### config.mk
export PLATFORM = asap7
export DESIGN_NAME = id_ex_stage
export DESIGN_NICKNAME = d
export VERILOG_FILES = /design/src/rtl/id_ex_stage_pkg.sv /design/src/rtl/id_ex_stage_hazard.sv /design/src/rtl/id_ex_stage.sv
export SDC_FILE = /design/constraint.sdc
export NUM_CORES = 1
export LEC_CHECK = 0
export ABC_AREA = 1
export BUFFER_PORTS_ARGS = -buffer_cell BUFx2_ASAP7_75t_R
export CAP_MARGIN = 40
export CORE_MARGIN = 1.2
export CORE_UTILIZATION = 50
export CORNER = BC
export CTS_CLUSTER_SIZE = 14
export DETAILED_ROUTE_END_ITERATION = 8
export HOLD_SLACK_MARGIN = 5.0
export PLACE_DENSITY = 0.91
export SYNTH_ARGS = -nofsm -noshare
export SYNTH_HDL_FRONTEND = slang
export SYNTH_SLANG_ARGS = --single-unit
### constraint.sdc
# times in ps, capacitances in fF
create_clock -name Clk -period 260 [get_ports Clk]
set_input_delay 26 -clock Clk [delete_from_list [all_inputs] [get_ports Clk]]
set_output_delay 26 -clock Clk [all_outputs]
set_load 5 [all_outputs]
### src/rtl/id_ex_stage_pkg.sv
// ============================================================================
// id_ex_stage_pkg : shared pipeline definitions (control bundle, bubble, update kinds)
// Rev 1.0
// ============================================================================
`default_nettype none

package id_ex_stage_pkg;

  localparam int c_ALUOP_W = 4;

  typedef struct packed {
    logic                 reg_write;
    logic                 mem_read;
    logic                 mem_write;
    logic                 mem_to_reg;
    logic                 alu_src;
    logic                 reg_dst_sel;
    logic [c_ALUOP_W-1:0] alu_op;
  } ctrl_t;

  localparam int    c_CTRL_W      = $bits(ctrl_t);
  localparam ctrl_t c_CTRL_BUBBLE = '0;

  // What the ID/EX register does on the coming edge, highest priority first.
  typedef enum logic [2:0] {
    UPD_RESET = 3'd0,
    UPD_FLUSH = 3'd1,
    UPD_HOLD  = 3'd2,
    UPD_STALL = 3'd3,
    UPD_LOAD  = 3'd4
  } upd_t;

  function automatic logic [4:0] resolve_dst(input logic       sel,
                                             input logic [4:0] rt,
                                             input logic [4:0] rd);
    return sel ? rd : rt;
  endfunction

endpackage

`default_nettype wire

### src/rtl/id_ex_stage_hazard.sv
// ============================================================================
// Hazard_Detect_Unit : combinational load-use detector between ID/EX and ID
// Rev 1.0
// ============================================================================
`default_nettype none

module Hazard_Detect_Unit
  import id_ex_stage_pkg::*;
(
  input  logic       i_ex_valid,
  input  logic       i_ex_mem_read,
  input  logic [4:0] i_ex_dst,
  input  logic       i_id_valid,
  input  logic       i_id_uses_rt,
  input  logic [4:0] i_id_rs,
  input  logic [4:0] i_id_rt,
  output logic       o_load_use
);

  logic w_rs_hit;
  logic w_rt_hit;

  assign w_rs_hit = (i_ex_dst == i_id_rs);
  assign w_rt_hit = i_id_uses_rt && (i_ex_dst == i_id_rt);

  // $0 is never really written, so a load targeting it cannot be a producer.
  assign o_load_use = i_ex_valid && i_ex_mem_read && (i_ex_dst != 5'd0) &&
                      i_id_valid && (w_rs_hit || w_rt_hit);

endmodule

`default_nettype wire

### src/rtl/id_ex_stage.sv
// ============================================================================
// id_ex_stage : ID/EX pipeline register with flush/hold/load-use stall control
// Rev 1.0
// ============================================================================
`default_nettype none

module id_ex_stage
  import id_ex_stage_pkg::*;
#(
  parameter logic [15:0] STALL_SAT_MAX = 16'hFFFF
) (
  input  logic                 Clk,
  input  logic                 Rst,
  input  logic [4:0]           ID_Rs,
  input  logic [4:0]           ID_Rt,
  input  logic [4:0]           ID_Rd,
  input  logic                 ID_UsesRt,
  input  logic [31:0]          ID_ReadData1,
  input  logic [31:0]          ID_ReadData2,
  input  logic [31:0]          ID_Imm,
  input  logic [31:0]          ID_PCPlus4,
  input  logic                 ID_RegWrite,
  input  logic                 ID_MemRead,
  input  logic                 ID_MemWrite,
  input  logic                 ID_MemToReg,
  input  logic                 ID_ALUSrc,
  input  logic                 ID_RegDstSel,
  input  logic [c_ALUOP_W-1:0] ID_ALUOp,
  input  logic                 ID_Valid,
  input  logic                 Flush,
  input  logic                 Hold,
  output logic [4:0]           ID_EX_RegisterRs,
  output logic [4:0]           ID_EX_RegisterRt,
  output logic [4:0]           ID_EX_RegDst,
  output logic [31:0]          ID_EX_ReadData1,
  output logic [31:0]          ID_EX_ReadData2,
  output logic [31:0]          ID_EX_Imm,
  output logic [31:0]          ID_EX_PCPlus4,
  output logic                 ID_EX_RegWrite,
  output logic                 ID_EX_MemRead,
  output logic                 ID_EX_MemWrite,
  output logic                 ID_EX_MemToReg,
  output logic                 ID_EX_ALUSrc,
  output logic                 ID_EX_RegDstSel,
  output logic [c_ALUOP_W-1:0] ID_EX_ALUOp,
  output logic                 ID_EX_Valid,
  output logic                 PCWrite,
  output logic                 IF_ID_Write,
  output logic [15:0]          StallCount
);

  ctrl_t       r_ctrl;
  logic [4:0]  r_rs;
  logic [4:0]  r_rt;
  logic [4:0]  r_dst;
  logic [31:0] r_rd1;
  logic [31:0] r_rd2;
  logic [31:0] r_imm;
  logic [31:0] r_pc4;
  logic        r_valid;
  logic [15:0] r_stall_count;

  ctrl_t       w_id_ctrl;
  logic        w_load_use;
  logic        w_front_write;
  upd_t        w_upd;

  assign w_id_ctrl = {ID_RegWrite, ID_MemRead, ID_MemWrite, ID_MemToReg,
                      ID_ALUSrc, ID_RegDstSel, ID_ALUOp};

  Hazard_Detect_Unit u_hazard (
    .i_ex_valid    (r_valid),
    .i_ex_mem_read (r_ctrl.mem_read),
    .i_ex_dst      (r_dst),
    .i_id_valid    (ID_Valid),
    .i_id_uses_rt  (ID_UsesRt),
    .i_id_rs       (ID_Rs),
    .i_id_rt       (ID_Rt),
    .o_load_use    (w_load_use)
  );

  always_comb begin
    w_upd = UPD_LOAD;
    if (Rst)             w_upd = UPD_RESET;
    else if (Flush)      w_upd = UPD_FLUSH;
    else if (Hold)       w_upd = UPD_HOLD;
    else if (w_load_use) w_upd = UPD_STALL;
  end

  // Front end only freezes while this register itself is frozen or bubbling for a load.
  assign w_front_write = (w_upd != UPD_HOLD) && (w_upd != UPD_STALL);
  assign PCWrite       = w_front_write;
  assign IF_ID_Write   = w_front_write;

  always_ff @(posedge Clk) begin
    case (w_upd)
      UPD_RESET, UPD_FLUSH, UPD_STALL: begin
        r_ctrl  <= c_CTRL_BUBBLE;
        r_rs    <= '0;
        r_rt    <= '0;
        r_dst   <= '0;
        r_rd1   <= '0;
        r_rd2   <= '0;
        r_imm   <= '0;
        r_pc4   <= '0;
        r_valid <= 1'b0;
      end
      UPD_HOLD: begin
      end
      default: begin
        r_ctrl  <= ID_Valid ? w_id_ctrl : c_CTRL_BUBBLE;
        r_rs    <= ID_Rs;
        r_rt    <= ID_Rt;
        r_dst   <= resolve_dst(ID_RegDstSel, ID_Rt, ID_Rd);
        r_rd1   <= ID_ReadData1;
        r_rd2   <= ID_ReadData2;
        r_imm   <= ID_Imm;
        r_pc4   <= ID_PCPlus4;
        r_valid <= ID_Valid;
      end
    endcase
  end

  always_ff @(posedge Clk) begin
    if (w_upd == UPD_RESET) begin
      r_stall_count <= '0;
    end else if (w_upd == UPD_STALL && r_stall_count != STALL_SAT_MAX) begin
      r_stall_count <= r_stall_count + 16'd1;
    end
  end

  assign ID_EX_RegisterRs = r_rs;
  assign ID_EX_RegisterRt = r_rt;
  assign ID_EX_RegDst     = r_dst;
  assign ID_EX_ReadData1  = r_rd1;
  assign ID_EX_ReadData2  = r_rd2;
  assign ID_EX_Imm        = r_imm;
  assign ID_EX_PCPlus4    = r_pc4;
  assign ID_EX_RegWrite   = r_ctrl.reg_write;
  assign ID_EX_MemRead    = r_ctrl.mem_read;
  assign ID_EX_MemWrite   = r_ctrl.mem_write;
  assign ID_EX_MemToReg   = r_ctrl.mem_to_reg;
  assign ID_EX_ALUSrc     = r_ctrl.alu_src;
  assign ID_EX_RegDstSel  = r_ctrl.reg_dst_sel;
  assign ID_EX_ALUOp      = r_ctrl.alu_op;
  assign ID_EX_Valid      = r_valid;
  assign StallCount       = r_stall_count;

endmodule

`default_nettype wire

### asap7_excerpts/config.mk
# From asap7/config.mk (excerpt)
# The design's config.mk overrides what is set with ?=.
export DONT_USE_CELLS          = *x1p*_ASAP7* *xp*_ASAP7*
export DONT_USE_CELLS          += SDF* ICG*
export PLACE_DENSITY ?= 0.60
export MIN_ROUTING_LAYER       ?= M2
export MIN_CLK_ROUTING_LAYER   ?= M4
export MAX_ROUTING_LAYER       ?= M7
### asap7_excerpts/tech.lef
# From asap7/lef/asap7_tech_1x_201209.lef (excerpt)
LAYER M2
  TYPE ROUTING ;
  DIRECTION HORIZONTAL ;
  WIDTH 0.018 ;
  PITCH 0.045 0.036 ;
END M2
LAYER M3
  TYPE ROUTING ;
  DIRECTION VERTICAL ;
  PITCH 0.036 ;
  WIDTH 0.018 ;
END M3
LAYER M4
  TYPE ROUTING ;
  DIRECTION HORIZONTAL ;
  PITCH 0.048 ;
  WIDTH 0.024 ;
END M4
LAYER M5
  TYPE ROUTING ;
  DIRECTION VERTICAL ;
  PITCH 0.048 ;
  WIDTH 0.024 ;
END M5
LAYER M6
  TYPE ROUTING ;
  DIRECTION HORIZONTAL ;
  PITCH 0.064 ;
  WIDTH 0.032 ;
END M6
LAYER M7
  TYPE ROUTING ;
  DIRECTION VERTICAL ;
  PITCH 0.064 ;
  WIDTH 0.032 ;
  TYPE ROUTING ;
  DIRECTION VERTICAL ;
END M7
# From asap7/lef/asap7sc7p5t_28_R_1x_220121a.lef (excerpt)
SITE asap7sc7p5t
  CLASS CORE ;
  SIZE 0.054 BY 0.270 ;
END asap7sc7p5t
### asap7_excerpts/setRC.tcl
# From asap7/setRC.tcl (excerpt)
# Resistance in kohm and capacitance in fF, per um of wire. Final timing uses extracted values instead.
set_layer_rc -layer M2 -resistance 4.62311E-02 -capacitance 1.84542E-01
set_layer_rc -layer M3 -resistance 3.63251E-02 -capacitance 1.53955E-01
set_layer_rc -layer M4 -resistance 2.03083E-02 -capacitance 1.89434E-01
set_layer_rc -layer M5 -resistance 1.93005E-02 -capacitance 1.71593E-01
set_layer_rc -layer M6 -resistance 1.18619E-02 -capacitance 1.76146E-01
set_layer_rc -layer M7 -resistance 1.25311E-02 -capacitance 1.47030E-01
set_wire_rc -signal -resistance 3.23151E-02 -capacitance 1.73323E-01
set_wire_rc -clock -resistance 5.13971E-02 -capacitance 1.44549E-01
### asap7_excerpts/cells.lib
/* Parts of the Liberty data used for synthesis and timing (excerpt, values as in the source).
   Cells: for some kinds of gate, the type with the most total area after synthesis of the first
   run. It also covers part of the worst setup path after layout of the first run. Delay tables are
   given for some arcs of that path, cut to the rows and columns near its slews and loads. All files
   have the units and conditions of the first. Other cells, attributes and tables are omitted. */
/* asap7/lib/NLDM/asap7sc7p5t_INVBUF_RVT_FF_nldm_220122.lib.gz */
library (asap7sc7p5t_INVBUF_RVT_FF_nldm_211120) {
  delay_model : table_lookup;
  capacitive_load_unit (1,ff);
  leakage_power_unit : "1pW";
  time_unit : "1ps";
  voltage_unit : "1V";
  nom_temperature : 0;
  nom_voltage : 0.77;
  operating_conditions (PVT_0P77V_0C) {
    process : 1;
    temperature : 0;
    voltage : 0.77;
  }
  lu_table_template (delay_template_7x7_x1) {
    variable_1 : input_net_transition;
    variable_2 : total_output_net_capacitance;
  }
  cell (BUFx2_ASAP7_75t_R) {
    area : 0.0729;
    pin (Y) {
      direction : output;
      function : "A";
      timing () {
        related_pin : "A";
        timing_sense : positive_unate;
        timing_type : combinational;
        cell_fall (delay_template_7x7_x1) {
          index_1 ("5, 10, 20");
          index_2 ("1.44, 2.88, 5.76");
          values ( \
            "13.3951, 15.6055, 19.421", \
            "15.033, 17.2451, 21.0313", \
            "18.1586, 20.3794, 24.1683" \
          );
        }
      }
    }
    pin (A) {
      direction : input;
      capacitance : 0.577042;
    }
  }
  cell (INVx1_ASAP7_75t_R) {
    area : 0.04374;
    leakage_power () {
      value : 32.6162;
    }
    pin (Y) {
      direction : output;
      function : "!A";
    }
    pin (A) {
      direction : input;
      capacitance : 0.683716;
    }
  }
}
/* asap7/lib/NLDM/asap7sc7p5t_OA_RVT_FF_nldm_211120.lib.gz */
library (asap7sc7p5t_OA_RVT_FF_nldm_211120) {
  lu_table_template (delay_template_7x7_x1) {
    variable_1 : input_net_transition;
    variable_2 : total_output_net_capacitance;
  }
  cell (OAI21x1_ASAP7_75t_R) {
    area : 0.11664;
    pin (Y) {
      direction : output;
      function : "(!A1 * !A2) + (!B)";
      timing () {
        related_pin : "A2";
        timing_sense : negative_unate;
        timing_type : combinational;
        cell_fall (delay_template_7x7_x1) {
          index_1 ("10, 20");
          index_2 ("1.44, 2.88");
          values ( \
            "8.62288, 11.5487", \
            "10.1542, 13.3661" \
          );
        }
      }
    }
    pin (A1) {
      direction : input;
      capacitance : 1.23921;
    }
    pin (A2) {
      direction : input;
      capacitance : 1.07892;
    }
    pin (B) {
      direction : input;
      capacitance : 1.37889;
    }
  }
  cell (OAI22x1_ASAP7_75t_R) {
    area : 0.1458;
    leakage_power () {
      value : 120.078;
    }
    pin (Y) {
      direction : output;
      function : "(!A1 * !A2) + (!B1 * !B2)";
    }
    pin (A1) {
      direction : input;
      capacitance : 1.19764;
    }
    pin (A2) {
      direction : input;
      capacitance : 1.33519;
    }
    pin (B1) {
      direction : input;
      capacitance : 1.10439;
    }
    pin (B2) {
      direction : input;
      capacitance : 1.24926;
    }
  }
}
/* asap7/lib/NLDM/asap7sc7p5t_SIMPLE_RVT_FF_nldm_211120.lib.gz */
library (asap7sc7p5t_SIMPLE_RVT_FF_nldm_250407) {
  lu_table_template (delay_template_7x7) {
    variable_1 : input_net_transition;
    variable_2 : total_output_net_capacitance;
  }
  cell (NAND3x1_ASAP7_75t_R) {
    area : 0.16038;
    pin (Y) {
      direction : output;
      function : "(!A) + (!B) + (!C)";
      timing () {
        related_pin : "C";
        timing_sense : negative_unate;
        timing_type : combinational;
        cell_fall (delay_template_7x7) {
          index_1 ("5, 10");
          index_2 ("1.44, 2.88, 5.76");
          values ( \
            "8.27248, 11.1331, 16.8085", \
            "9.1449, 12.0275, 17.721" \
          );
        }
      }
    }
    pin (A) {
      direction : input;
      capacitance : 1.42068;
    }
    pin (B) {
      direction : input;
      capacitance : 1.38196;
    }
    pin (C) {
      direction : input;
      capacitance : 1.33341;
    }
  }
  cell (NOR2x1_ASAP7_75t_R) {
    area : 0.08748;
    pin (Y) {
      direction : output;
      function : "(!A * !B)";
      timing () {
        related_pin : "B";
        timing_sense : negative_unate;
        timing_type : combinational;
        cell_rise (delay_template_7x7) {
          index_1 ("10, 20, 40");
          index_2 ("0.72, 1.44");
          values ( \
            "7.35075, 9.4301", \
            "9.11875, 11.9025", \
            "11.4874, 15.1058" \
          );
        }
      }
    }
    pin (A) {
      direction : input;
      capacitance : 1.08944;
    }
    pin (B) {
      direction : input;
      capacitance : 1.10419;
    }
  }
}
/* asap7/lib/NLDM/asap7sc7p5t_SEQ_RVT_FF_nldm_220123.lib */
library (asap7sc7p5t_SEQ_RVT_FF_nldm_220123) {
  lu_table_template (delay_template_7x7) {
    variable_1 : input_net_transition;
    variable_2 : total_output_net_capacitance;
  }
  cell (DFFHQNx1_ASAP7_75t_R) {
    area : 0.2916;
    leakage_power () {
      value : 150.698;
    }
    pin (QN) {
      direction : output;
      function : "IQN";
      timing () {
        related_pin : "CLK";
        timing_sense : non_unate;
        timing_type : rising_edge;
        cell_rise (delay_template_7x7) {
          index_1 ("10, 20");
          index_2 ("1.44, 2.88, 5.76");
          values ( \
            "38.6193, 44.0722, 53.2093", \
            "41.225, 46.6707, 55.7888" \
          );
        }
      }
    }
    pin (CLK) {
      direction : input;
      capacitance : 0.52201;
    }
    pin (D) {
      direction : input;
      capacitance : 0.62135;
    }
    ff (IQN,IQNN) {
      clocked_on : "CLK";
      next_state : "!D";
    }
  }
}
Yosys cells after proc, flatten, opt, wreduce, memory -nomap -nowiden. Cells that the tools add are included. W data, S select, Z words.

Bits in registers: 170. Word-level logic and storage cells: 51.

Add/subtract/negate cells: 1. Mux-type cells: 15. Reduce and logical (&&, ||, !) cells: 11. Equality and inequality tests: 8.

Operators with widths (number): $pmux W32 S2 (4); $pmux W5 S2 (3); $pmux W10 S2 (1); $add A16 B1 Y16 const B (1); $ne A16 B16 Y1 const B (1); $mux W3 (4); $eq A5 B5 Y1 (2); $mux W10 (1); $logic_and A1 B1 Y1 (7); $eq A3 B2 Y1 const B (2); $ne A3 B2 Y1 const B (2); $mux W5 (1); $reduce_bool A5 Y1 (1); $eq A3 B1 Y1 const B (1); $logic_not A3 Y1 (1); $reduce_or A3 Y1 (1); $pmux W1 S2 (1); $logic_or A1 B1 Y1 (1).

Depth between registers and ports, before layout. Gate-level depths: netlist of the first run.

Depth in word-level cells: 11. Gate-level depth with buffers: 9. Mapped depth without buffers: 8.

Cells and area by module. From an unflattened synthesis of the first run, not the netlist that was laid out.

Cells, all modules: 711. Area, all modules: 96.505 um^2.

Modules (own cells, without submodules): id_ex_stage (cells an instance 689, times used 1, area each 93.545 um^2); Hazard_Detect_Unit (cells an instance 22, times used 1, area each 2.960 um^2).

Worst setup path before layout of the first run. No wires, ideal clock.

Path type: register to register. Start: reg r_stall_count[0], in the netlist StallCount[0]. End: reg r_stall_count[10], in the netlist StallCount[10]. Required time: 245.3 ps. Cell stages (with the launch flop): 10. Buffers on the path: 1. Period minus slack after synthesis: 218.1 ps. Data arrival time: 203.3 ps. Setup time: 14.7 ps. Path slack: 41.9 ps. Cells stage by stage: DFFHQNx1 -> NOR2x2 -> NAND3x2 -> NOR3x2 -> NAND2x2 -> NOR2x2 -> INVx4 -> BUFx12f -> NAND3x1 -> AOI21x1.

Longest elaborated chain between the ends: 2. Elaborated cells between the ends (all ways): 3. Classes of those cells: add/sub: 1; eq/ne: 1; reduce/logical: 1.

Ends and longest elaborated chain: start, declared (line id_ex_stage.sv:61) `logic [15:0] r_stall_count;`; start signal, assigned (line id_ex_stage.sv:128) `r_stall_count <= r_stall_count + 16'd1;`; parallel branches: the longest is 2 deep, another holds $add A16 B1 Y16.

Several ways; the timed one is not identified. A chain may end at the register's enable or synchronous reset.

Worst setup path in the final report of the first run.
Start: reg r_dst[2], in the netlist ID_EX_RegDst[2]. End: reg r_imm[16], in the netlist ID_EX_Imm[16].

Longest elaborated chain between the ends: 11. Elaborated cells between the ends (all ways): 18. Classes of those cells: eq/ne: 5; mux: 5; reduce/logical: 8.

Ends and longest elaborated chain: start, declared (line id_ex_stage.sv:55) `logic [4:0] r_dst;`; start signal, assigned (line id_ex_stage.sv:114) `r_dst <= resolve_dst(ID_RegDstSel, ID_Rt, ID_Rd);`; $eq A5 B5 Y1 or $reduce_bool A5 Y1 (tied branches) (line id_ex_stage_hazard.sv:24, id_ex_stage_hazard.sv:27); $logic_and A1 B1 Y1, on equally long branches (line id_ex_stage_hazard.sv:24, id_ex_stage_hazard.sv:27); $logic_or A1 B1 Y1 or $logic_and A1 B1 Y1 (tied branches) (line id_ex_stage_hazard.sv:28, id_ex_stage_hazard.sv:27); $logic_and A1 B1 Y1 * (line id_ex_stage_hazard.sv:28) `i_id_valid && (w_rs_hit || w_rt_hit);`; $mux W3 * (line id_ex_stage.sv:87) `else if (w_load_use) w_upd = UPD_STALL;`; $mux W3 * (line id_ex_stage.sv:86) `else if (Hold) w_upd = UPD_HOLD;`; $mux W3 * (line id_ex_stage.sv:85) `else if (Flush) w_upd = UPD_FLUSH;`; $mux W3 * (line id_ex_stage.sv:84) `if (Rst) w_upd = UPD_RESET;`; $eq A3 B2 Y1, or another cell as far along (line id_ex_stage.sv:96) `case (w_upd)`; $reduce_or A3 Y1 (line id_ex_stage.sv:96); $pmux W32 S2 (line id_ex_stage.sv:96); end signal, assigned (line id_ex_stage.sv:117) `r_imm <= ID_Imm;`; end, declared (line id_ex_stage.sv:58) `logic [31:0] r_imm;`.

Mark *: on every way between the ends. The rest lies on a longest branch, timed or not.

Use of the excerpt's cells after synthesis of the first run.
Cells by type: DFFHQNx1 (number 170, total area 49.572 um^2); OAI22x1 (number 148, total area 21.578 um^2); INVx1 (number 317, total area 13.866 um^2); NAND3x1 (number 20, total area 3.208 um^2); BUFx2 (number 30, total area 2.187 um^2); OAI21x1 (number 17, total area 1.983 um^2); NOR2x1 (number 11, total area 0.962 um^2); types not in the excerpt (22) (number 97, total area 11.912 um^2); total (number 810, total area 105.268 um^2).

Worst setup path after layout of the first run, arc by arc. Extracted parasitics: loads include the wires, and delays are computed at the effective capacitance, not at the whole load.

Path type: register to register. Launch clock arrival: 65.6 ps.

Arcs: DFFHQNx1 (timing arc CLK to QN, transitions rise to rise, input wire delay 0.0 ps, input slew 17.0 ps, fanout 4, load capacitance 3.97 fF, arc delay 49.2 ps); XOR2x2 (timing arc B to Y, transitions rise to rise, input wire delay 0.2 ps, input slew 32.9 ps, fanout 1, load capacitance 1.44 fF, arc delay 31.2 ps); NAND3x1 (timing arc C to Y, transitions rise to fall, input wire delay 0.1 ps, input slew 9.3 ps, fanout 1, load capacitance 1.50 fF, arc delay 9.1 ps); NOR2x1 (timing arc B to Y, transitions fall to rise, input wire delay 0.2 ps, input slew 11.8 ps, fanout 1, load capacitance 1.17 fF, arc delay 9.0 ps); OAI21x1 (timing arc A2 to Y, transitions rise to fall, input wire delay 0.1 ps, input slew 11.5 ps, fanout 3, load capacitance 2.28 fF, arc delay 10.5 ps); BUFx3 (timing arc A to Y, transitions fall to fall, input wire delay 0.2 ps, input slew 16.2 ps, fanout 1, load capacitance 2.93 fF, arc delay 17.3 ps); NAND3x2 (timing arc A to Y, transitions fall to rise, input wire delay 0.2 ps, input slew 8.5 ps, fanout 17, load capacitance 26.62 fF, arc delay 38.0 ps); BUFx6f (timing arc A to Y, transitions rise to rise, input wire delay 11.8 ps, input slew 104.8 ps, fanout 16, load capacitance 22.27 fF, arc delay 31.2 ps); OAI22x1 (timing arc A1 to Y, transitions rise to fall, input wire delay 8.0 ps, input slew 39.0 ps, fanout 1, load capacitance 1.33 fF, arc delay 15.9 ps); BUFx2 (timing arc A to Y, transitions fall to fall, input wire delay 0.2 ps, input slew 18.6 ps, fanout 1, load capacitance 1.46 fF, arc delay 17.7 ps).

Data arrival time: 315.9 ps. Required time: 320.5 ps. Path slack: 4.6 ps.

==> summary.md, run 1 <==
| Metric | Value |
|---|---|
| Max-Cap Viols | `0` |
| Yosys warns | `1` |
| Vias in the first global route | `around 9,500` |
| Power Total | `between 2000 and 2500 uW` |
| Hold Crit Start | `ID_ALUOp[2]` |
| Worst-path fanout max | `17` |
| Initial cell density of the core | `about 50%` |
| Wire per inst | `~2.5 um` |
| Status | `finished clean` |
| Peak VDD IR | `between 7 and 8 mV` |
| CTS tree | `done` |
| # diodes | `0` |
| LEAKAGE | `between 0.1 and 0.15 uW` |
| Hold crit path type | `input port to flop` |
| Syn Inst Count | `810` |
| Register area share after synthesis | `between 40% and 50%` |
| Slowest Stage Delay on Critical Path | `approximately 50 ps` |
| Gr usage total | `between 10% and 20%` |
| Hold EP | `ID_EX_ALUOp[2]` |
| RSZ-0062 raised after global routing | `false` |
| Full die area | `about 290 um2` |
| Share of post-route cells with drive strength above 1 | `56.6%` |
| Placer Congestion | `0.542` |
| PwrDens | `14,100 mW/mm2` |
| Core region area | `roughly 210 um2` |
| Slew Limit Fails | `0` |
| First-pass GRT wire length | `a little over 5000 um` |
| Post-route ant nets | `0` |
| Port Buffer Count | `330` |
| Syn_area_per_cell | `about 0.13 um2` |
| Fillers | `approximately 600` |
| Final net count | `approximately 1,800` |
| Pin count of the biggest net entering global routing | `32` |
| Worst Tran Pin Value | `about 110 ps` |
| IO Pins | `between 300 and 400` |
| Initial DRC Count | `166` |
| Clk pin slew, worst setup/hold paths | `about 17 ps` |
| H-tree levels | `4` |
| Hold Path Stages | `6` |
| Detailed-route via count | `11,461` |
| Final Skew | `6.94 ps` |
| Reg2reg setup slack | `about 4.6 ps` |
| Commonest non-fill, non-tap cell in the layout | `BUFx2` |
| Fin. Hold Viols | `0` |
| Synthesized cell area | `between 100 and 150 um2` |
| Die width | `~17 um` |
| Crit-path slowest cell | `DFFHQNx1` |
| Achievable frequency | `between 3000 and 4000 MHz` |
| # DRC | `0` |
| Final wirelength | `about 4400 um` |
| Setup Slack @ Placement | `26.1 ps` |
| Worst endpoint data arrival time | `316 ps` |
| Worst-Skew Late Latency | `roughly 66 ps` |
| Reg-to-Reg End | `ID_EX_Imm[16]` |
| Core Util, Final | `between 80% and 90%` |
| Area Overhead vs Synth | `67.9%` |
| Row count | `53` |
| Tmin final | `between 200 and 300 ps` |
| CTS root buf | `BUFx4` |
| DP HPWL | `1990 um` |
| Tcrit/Tclk final | `between 90% and 100%` |
| Worst r2r src | `ID_EX_RegDst[2]` |
| Worst reg-to-reg path cell count | `9` |
| Final Setup Violations | `0` |
| Deepest clock path buffer count | `2` |
| GRT overflow | `0` |
| Setup CP Type | `flop to flop` |
| DIE HEIGHT | `about 17 um` |
| Drt pass-1 iters | `4` |
| Final hold slack | `4.60 ps` |
| Net Count, Synth | `about 970` |
| CP Capture Type | `flop` |
| Synth cell types | `29` |
| Via density | `6.46` |
| Startpoint types | `flop` |
| Synth Register Bits | `170` |
| Req. time, crit path | `~320 ps` |
| Most frequent cells in the layout | `841 x BUFx2, 317 x INVx1, 169 x DFFHQNx1, 148 x OAI22x1, 23 x XOR2x2` |
| Clk sinks | `170` |
| Setup WS post-layout | `4.60 ps` |
| Setup TNS | `0 ps` |
| Headroom to the max-slew limit | `about two thirds` |
| Critical-path cell list | `XOR2x2, NAND3x1, NOR2x1, OAI21x1, BUFx3, NAND3x2, BUFx6f, OAI22x1, BUFx2` |
| Cts bufs inserted | `17` |
flip-flops by register name, summed over array words and instances, names as in the netlist, 4 cells and up:
signal / cells
ID_EX_PCPlus4: 32
ID_EX_ReadData1: 32
ID_EX_RegisterRs: 5
ID_EX_RegDst: 5
ID_EX_ReadData2: 32
StallCount: 16
ID_EX_RegisterRt: 5
ID_EX_Imm: 32
ID_EX_ALUOp: 4
critical path: cells and delay by family (launching register included):
| family | cells | cell delay, ps |
|---|---|---|
| XOR/XNOR | 1 | 31 |
| AO/OA/AOI/OAI | 2 | 26 |
| buffers and inverters | 3 | 66 |
| AND/OR/NAND/NOR | 3 | 56 |
| flip-flops | 1 | 49 |
synthesized netlist by cell type, drive strengths merged:
cell / n / share of area [%]
OA21: 1 / 0.097
OAI22: 148 / 20
OR3: 1 / 0.083
AND4: 1 / 0.097
XOR2: 23 / 3.5
BUF: 40 / 3.1
OAI21: 17 / 1.9
AO21: 1 / 0.083
XNOR2: 1 / 0.15
INV: 323 / 14
AND2: 2 / 0.17
AOI21: 16 / 1.8
AND3: 1 / 0.083
DFFHQN: 170 / 47
AO22: 5 / 0.62
NOR2: 13 / 1.2
NAND2: 18 / 1.6
OA211: 5 / 0.55
NOR3: 3 / 0.58
NAND3: 21 / 3.3
worst max-delay path by stage:
stage | start | to | depth (start not counted)
6_report | ID_EX_RegDst[2] | ID_EX_Imm[16] | 9
4_1_cts | ID_EX_RegDst[4] | IF_ID_Write | 6
3_3_place_gp | ID_EX_RegDst[3] | ID_EX_ALUOp[1] | 8
3_5_place_dp | ID_EX_RegDst[4] | ID_EX_MemWrite | 8
5_1_grt | ID_EX_RegDst[0] | ID_EX_MemToReg | 10
2_1_floorplan | StallCount[0] | StallCount[10] | 9
kinds of logic (layout without fill, tap and decap cells):
group	after synthesis	in the layout	share of synthesized area [%]
DFF	170	170	47.1
and+or+nand+nor	60	60	7.08
xor gates and xnor gates	24	24	3.66
AOI/OAI and AO/OA	193	193	25.5
buffers and inverters	363	1222	16.7
routing by layer:
layer | vias to the layer above | track usage (%) | wire [um]
M2 | 5760 | 26.4 | 1200
M7 | - | 0 | 0
M6 | 0 | 0 | 0
M1 | 4147 | - | -
M5 | 0 | 5.58 | 317
M3 | 1268 | 29.1 | 2230
M4 | 286 | 7.00 | 665
cell type report:
| cell class | count | area, um2 | area share (%) |
|---|---|---|---|
| Inverter | 323 | 14.3 | 8.08 |
| Multi-Input combinational cell | 277 | 38.3 | 21.7 |
| Sequential cell | 170 | 49.6 | 28.1 |
| Timing Repair Buffer | 867 | 64.5 | 36.5 |
| Tap cell | 106 | 3.09 | 1.75 |
| Clock buffer | 19 | 3.92 | 2.22 |
| Clock inverter | 13 | 3.08 | 1.74 |
per-stage QoR:
| step | std cells | area, um2 |
|---|---|---|
| floorplan | 810 | 105 |
| global placement | 1230 | 132 |
| detailed placement | 1230 | 132 |
| CTS | 1517 | 158 |
| global route | 1775 | 177 |
| finish | 1775 | 177 |
repair_timing:
item | CTS | global route
hold buffers | 255 | 256
endpoints found under the setup margin | 0 | 2
endpoints found under the hold margin | 169 | 99
setup buffers | 0 | 2
gates resized for setup | 0 | 1
power by group:
part | switching, uW | internal [uW] | total, uW
Sequential | 28.0 | 1020 | 1050
Combinational | 235 | 240 | 475
Clock | 497 | 476 | 973
Total | 759 | 1740 | 2500
No activity file was read; power rests on OpenSTA's default activity.
==> run 2: changes to the inputs <==
--- a/config.mk
+++ b/config.mk
@@ -6,15 +6,15 @@
 export NUM_CORES = 1
 export LEC_CHECK = 0
 export ABC_AREA = 1
-export BUFFER_PORTS_ARGS = -buffer_cell BUFx2_ASAP7_75t_R
 export CAP_MARGIN = 40
 export CORE_MARGIN = 1.2
 export CORE_UTILIZATION = 50
 export CORNER = BC
 export CTS_CLUSTER_SIZE = 14
 export DETAILED_ROUTE_END_ITERATION = 8
+export DONT_BUFFER_PORTS = 1
 export HOLD_SLACK_MARGIN = 5.0
-export PLACE_DENSITY = 0.91
+export PLACE_DENSITY = 0.77
 export SYNTH_ARGS = -nofsm -noshare
 export SYNTH_HDL_FRONTEND = slang
 export SYNTH_SLANG_ARGS = --single-unit
==> run 2 against run 1 <==
Net effect:
- the flow now finishes with violations (negative hold slack)
- non-clock buffer count shrank 432
- critical path depth shrank 4
- final cell count shrank 24%
- combinational power shrank 32%
- total power shrank 4.8%
- first-iteration DRC count shrank 1.2%
- utilization shrank 16 points
- sequential share of layout area grew 6.3 points
- clock power grew 4%
- worst setup slack gained 7.4 ps
- sequential cell count is the same
- design area shrank 18%
- largest cell class is now sequential cells
- largest power group unchanged
==> summary.md, run 2 (synthesized netlist as in run 1, its figures left out) <==
| Metric | Value |
|---|---|
| Final wirelength | `around 3000 um` |
| Achievable frequency | `around 4000 MHz` |
| LEAKAGE | `0.0805 uW` |
| Area Overhead vs Synth | `37.2%` |
| Commonest non-fill, non-tap cell in the layout | `BUFx2` |
| Final Setup Violations | `0` |
| Headroom to the max-slew limit | `just over 70%` |
| DIE HEIGHT | `roughly 17 um` |
| Die width | `~17 um` |
| Wire length on M3 | `between 1000 and 1500 um` |
| Req. time, crit path | `between 200 and 250 ps` |
| Initial cell density of the core | `between 50% and 60%` |
| Worst Tran Pin Value | `around 90 ps` |
| Startpoint types | `flop` |
| Full die area | `~290 um2` |
| Worst endpoint data arrival time | `approximately 220 ps` |
| Max-Cap Viols | `0` |
| Finished Layout Cells | `1,343` |
| Tcrit/Tclk final | `95.4%` |
| Critical-path cell list | `XOR2x2, NAND3x1, NOR2x1, OAI21x1, AO21x2` |
| Final Skew | `around 5 ps` |
| Final net count | `1,383` |
| Fin. Hold Viols | `roughly 130` |
| First-pass GRT wire length | `3780 um` |
| Core Util, Final | `between 70% and 80%` |
| Buffers and inverters on the worst path | `0` |
| H-tree levels | `4` |
| Core region area | `206 um2` |
| Initial DRC Count | `between 150 and 200` |
| GRT overflow | `0` |
| CTS tree | `done` |
| Setup Slack @ Placement | `roughly 39 ps` |
| Worst-path fanout max | `4` |
| IO Pins | `about 330` |
| PwrDens | `around 16,000 mW/mm2` |
| Via density | `about 6.4` |
| Setup WS post-layout | `roughly 12 ps` |
| Final hold slack | `-38.0 ps` |
| Detailed-route via count | `between 8,000 and 9,000` |
| Critical path's top delay family | `compound AO/OA/AOI/OAI gates` |
| Reg2reg setup slack | `22 ps` |
| Vias in the first global route | `around 7,300` |
| Deepest clock path buffer count | `2` |
| Crit-path slowest cell | `DFFHQNx1` |
| Fillers | `roughly 760` |
| Drt pass-1 iters | `3` |
| Hold crit path type | `input port to flop` |
| Placed insts | `899` |
| Share of post-route cells with drive strength above 1 | `a little over 40%` |
| Highest Signal Layer | `M5` |
| CP Capture Type | `output pin` |
| M4 WL | `409 um` |
| Post-route ant nets | `0` |
| DRT M2 WL | `964 um` |
| Row count | `53` |
| Clk pin slew, worst setup/hold paths | `~14 ps` |
| Failing checks | `negative hold slack` |
| Slowest Stage Delay on Critical Path | `49 ps` |
| Port Buffer Count | `0` |
| Placer Congestion | `0.546` |
| Most frequent cells in the layout | `413 x BUFx2, 317 x INVx1, 170 x DFFHQNx1, 148 x OAI22x1, 23 x XOR2x2` |
| Setup TNS | `0 ps` |
| Tmin final | `roughly 250 ps` |
| Setup CP Type | `flop to output pin` |
| Pin count of the biggest net entering global routing | `37` |
| Worst-Skew Late Latency | `around 63 ps` |
| Gr usage total | `slightly above 10%` |
| # DRC | `0` |
| RSZ-0062 raised after global routing | `false` |
| Slew Limit Fails | `0` |
| DP HPWL | `roughly 1700 um` |
| # diodes | `0` |
| Clk sinks | `170` |
| CTS root buf | `BUFx4` |
| Wire per inst | `between 2 and 2.5 um` |
| Cts bufs inserted | `17` |
| Status | `finished with violations` |
| Peak VDD IR | `roughly 6.5 mV` |
run 2: changes by cell type in the layout (fill, tap and decap cells not counted), sizes merged:
cell,previous run,this run
INV,329,330
CKINVDC,7,3
BUF,886,457
run 2: what timing repair did:
action,in CTS,in global routing
resized for setup,1,0
setup buffers,0,0
setup endpoints to repair,2,0
endpoints found under the hold margin,170,154
hold buffers,187,225
run 2: final timing paths:
| check | end | cells past startpoint | from |
|---|---|---|---|
| worst min register to register | ID_EX_Imm[19] | 1 | ID_EX_Imm[19] |
| worst max register to register | ID_EX_ReadData2[30] | 9 | ID_EX_RegDst[4] |
| worst min-delay path | ID_EX_MemRead | 2 | ID_MemRead |
| worst max-delay path | IF_ID_Write | 5 | ID_EX_RegDst[4] |
run 2: stage by stage:
step / total power [uW] / area, um2
2_1_floorplan: 1250 / 105
3_3_place_gp: 1270 / 108
3_5_place_dp: 1270 / 108
4_1_cts: 2300 / 128
5_1_grt: 2420 / 144
6_report: 2380 / 144
run 2: final cells by class:
class,count,area [um2],area share [%]
flip-flops and latches,170,49.6,34.3
clock inverters,10,1.69,1.17
well taps,106,3.09,2.14
clock buffers,22,4.99,3.45
repair buffers,435,32.5,22.5
inverters,323,14.3,9.88
multi-input cells,277,38.3,26.5
run 2: report_power, final:
group	total [uW]	internal (uW)	switching, uW
combinational	323	140	183
clock	1010	578	430
sequential	1050	1020	25.6
run 2: layer usage:
metal | up-vias | global-route usage [%]
M7 | - | 0
M6 | 0 | 0
M5 | 0 | 4.43
M4 | 185 | 5.89
M3 | 774 | 19.4
M2 | 4414 | 21.2
M1 | 3282 | -
==> run 3: changes to the inputs <==
--- a/config.mk
+++ b/config.mk
@@ -6,15 +6,14 @@
 export NUM_CORES = 1
 export LEC_CHECK = 0
 export ABC_AREA = 1
-export CAP_MARGIN = 40
 export CORE_MARGIN = 1.2
-export CORE_UTILIZATION = 50
+export CORE_UTILIZATION = 33
 export CORNER = BC
 export CTS_CLUSTER_SIZE = 14
 export DETAILED_ROUTE_END_ITERATION = 8
 export DONT_BUFFER_PORTS = 1
 export HOLD_SLACK_MARGIN = 5.0
-export PLACE_DENSITY = 0.77
+export PLACE_DENSITY = 0.58
 export SYNTH_ARGS = -nofsm -noshare
 export SYNTH_HDL_FRONTEND = slang
 export SYNTH_SLANG_ARGS = --single-unit
==> run 3 against run 2 <==
Net effect:
- worst setup slack improved by 11 ps
- first-iteration DRC count increased by 30%
- sequential power about the same
- total power increased by 1.4%
- largest cell class unchanged
- register-to-register slack improved by 2 ps
- the run still ends with negative hold slack unresolved
- sequential cell count unchanged
- final cell count increased by 3.4%
- clock power about the same
==> summary.md, run 3 (synthesized netlist as in run 1, its figures left out) <==
| Metric | Value |
|---|---|
| Status | `finished with violations` |
| Failing checks | `negative hold slack` |
| Most frequent CP cell | `BUFx3` |
| Clk sinks | `170` |
| H-tree levels | `4` |
| Via density | `around 6` |
| Power Total | `around 2400 uW` |
| Core region area | `312 um2` |
| Initial DRC Count | `~210` |
| Port Buffer Count | `0` |
| Final hold slack | `-37.9 ps` |
| Worst reg-to-reg path cell count | `11` |
| IO Pins | `roughly 330` |
| Initial cell density of the core | `33.8%` |
| Hold EP | `ID_EX_ReadData1[1]` |
| Worst Tran Pin Value | `88.2 ps` |
| Achievable frequency | `around 4200 MHz` |
| Wire per inst | `between 2 and 2.5 um` |
| RSZ-0062 raised after global routing | `false` |
| Worst-path fanout max | `15` |
| Setup TNS | `0 ps` |
| Cts bufs inserted | `17` |
| Headroom to the max-slew limit | `approximately 72%` |
| Critical-path cell list | `XOR2x2, NAND2x1, NOR3x1, OAI21x1, BUFx3, BUFx3, NOR3x1, BUFx3, NAND3x1, AOI21x1, BUFx2` |
| Switch Pwr | `about 620 uW` |
| Gr usage total | `7.48%` |
| Post-route ant nets | `0` |
| Setup CP Type | `flop to flop` |
| Most frequent cells in the layout | `428 x BUFx2, 317 x INVx1, 170 x DFFHQNx1, 148 x OAI22x1, 23 x XOR2x2` |
| PwrDens | `between 15,000 and 20,000 mW/mm2` |
| LEAKAGE | `0.0829 uW` |
| CTS tree | `done` |
| Final instance area | `147 um2` |
| Final Skew | `around 4.7 ps` |
| Detailed-route via count | `~8,500` |
| Clk pwr share | `a little over two fifths` |
| Reg2reg setup slack | `approximately 23 ps` |
| Placer Congestion | `about 0.57` |
| Peak VDD IR | `about 6.2 mV` |
| Buffers and inverters on the worst path | `4` |
| First-pass GRT wire length | `~3900 um` |
| Fillers | `1,294` |
| Flop pwr share | `a little over two fifths` |
| Net Sw Frac | `25.8%` |
| Row count | `65` |
| Tcrit/Tclk final | `91.1%` |
| Startpoint types | `flop` |
| Reg-to-Reg End | `StallCount[13]` |
| Slowest Stage Delay on Critical Path | `between 40 and 50 ps` |
| Drt pass-1 iters | `4` |
| # DRC | `0` |
| Share of post-route cells with drive strength above 1 | `between 40% and 50%` |
| Fin. Hold Viols | `151` |
| Slew Limit Fails | `0` |
| Full die area | `410 um2` |
| Req. time, crit path | `322 ps` |
| Worst-Skew Late Latency | `approximately 65 ps` |
| Final net count | `approximately 1,400` |
| Die width | `about 20 um` |
| Clk pin slew, worst setup/hold paths | `14 ps` |
| DIE HEIGHT | `20.3 um` |
| Area Overhead vs Synth | `39.5%` |
| CP Capture Type | `flop` |
| Placed Area | `109 um2` |
| Hold Crit Start | `ID_ReadData1[1]` |
| CTS root buf | `BUFx4` |
| GRT overflow | `0` |
| # diodes | `0` |
| Pin count of the biggest net entering global routing | `32` |
| Hold crit path type | `input port to flop` |
| Final wirelength | `just under 3000 um` |
| Vias in the first global route | `between 7,000 and 8,000` |
| Worst endpoint data arrival time | `approximately 300 ps` |
| Max-Cap Viols | `0` |
| Hold Path Stages | `2` |
| Critical path's top delay family | `buffers and inverters` |
| Tmin final | `237 ps` |
| Core Util, Final | `a little under half` |
| Deepest clock path buffer count | `2` |
| DP HPWL | `around 1900 um` |
| Gate power share | `a little over an eighth` |
| Final Setup Violations | `0` |
| Worst r2r src | `ID_EX_RegDst[4]` |
| Commonest non-fill, non-tap cell in the layout | `BUFx2` |
| Crit-path slowest cell | `DFFHQNx1` |
| P_int | `1790 uW` |
==> run 3: what timing repair did <==
item	CTS	global route
endpoints found under the hold margin	170	154
setup buffers	0	3
endpoints found under the setup margin	2	2
gates resized for setup	1	0
pin swaps	0	2
hold buffers	193	234
cloned	0	0
==> run 3: worst max path at each step <==
stage / slack (ps) / end / startpoint / depth (start not counted)
after floorplan: 42 / StallCount[10] / StallCount[0] / 9
after global placement: 43 / StallCount[15] / ID_EX_RegDst[2] / 9
after detailed placement: 40 / ID_EX_ALUSrc / ID_EX_RegDst[4] / 9
after CTS: 7 / IF_ID_Write / ID_EX_RegDst[4] / 5
after global routing: 13 / IF_ID_Write / ID_EX_RegDst[4] / 5
final: 23 / StallCount[13] / ID_EX_RegDst[4] / 11
==> run 3: routing by layer <==
metal  track usage (%)  vias up  wire length, um
M3                13.2      637             1350
M2                15.5     4395             1020
M4                4.81      171              361
M7                   0        -                0
M1                   -     3326                -
M5                3.60        0              187
M6                   0        0                0
==> run 3: stage by stage <==
stage          setup slack [ps]  cells
2_1_floorplan              41.9    810
3_3_place_gp               42.5    927
3_5_place_dp               39.6    927
4_1_cts                    7.46   1152
5_1_grt                    12.8   1389
6_report                   23.1   1389
==> run 3: final cells by class <==
type | count | area, um2 | share of cell area, %
flip-flops and latches | 170 | 49.6 | 33.8
clock buffers | 25 | 5.48 | 3.73
well taps | 130 | 3.79 | 2.58
clock inverters | 7 | 0.948 | 0.645
multi-input cells | 277 | 38.3 | 26.1
inverters | 323 | 14.3 | 9.72
repair buffers | 457 | 34.5 | 23.5
==> run 3: power by group through the flow <==
stage,registers (uW),clock network (uW),logic [uW]
detailed placement,1080,0,197
global route,1050,1070,340
CTS,1050,1040,256
floorplan,1070,0,180
finish,1050,1040,327
global placement,1080,0,197
==> run 3: worst reg2reg max path, stage delays in order, from the launching register on <==
cell and delay [ps]:
DFFHQNx1 49, XOR2x2 27, NAND2x1 9, NOR3x1 12, OAI21x1 15, BUFx3 19, BUFx3 14, NOR3x1 7
BUFx3 31, NAND3x1 29, AOI21x1 8, BUFx2 16
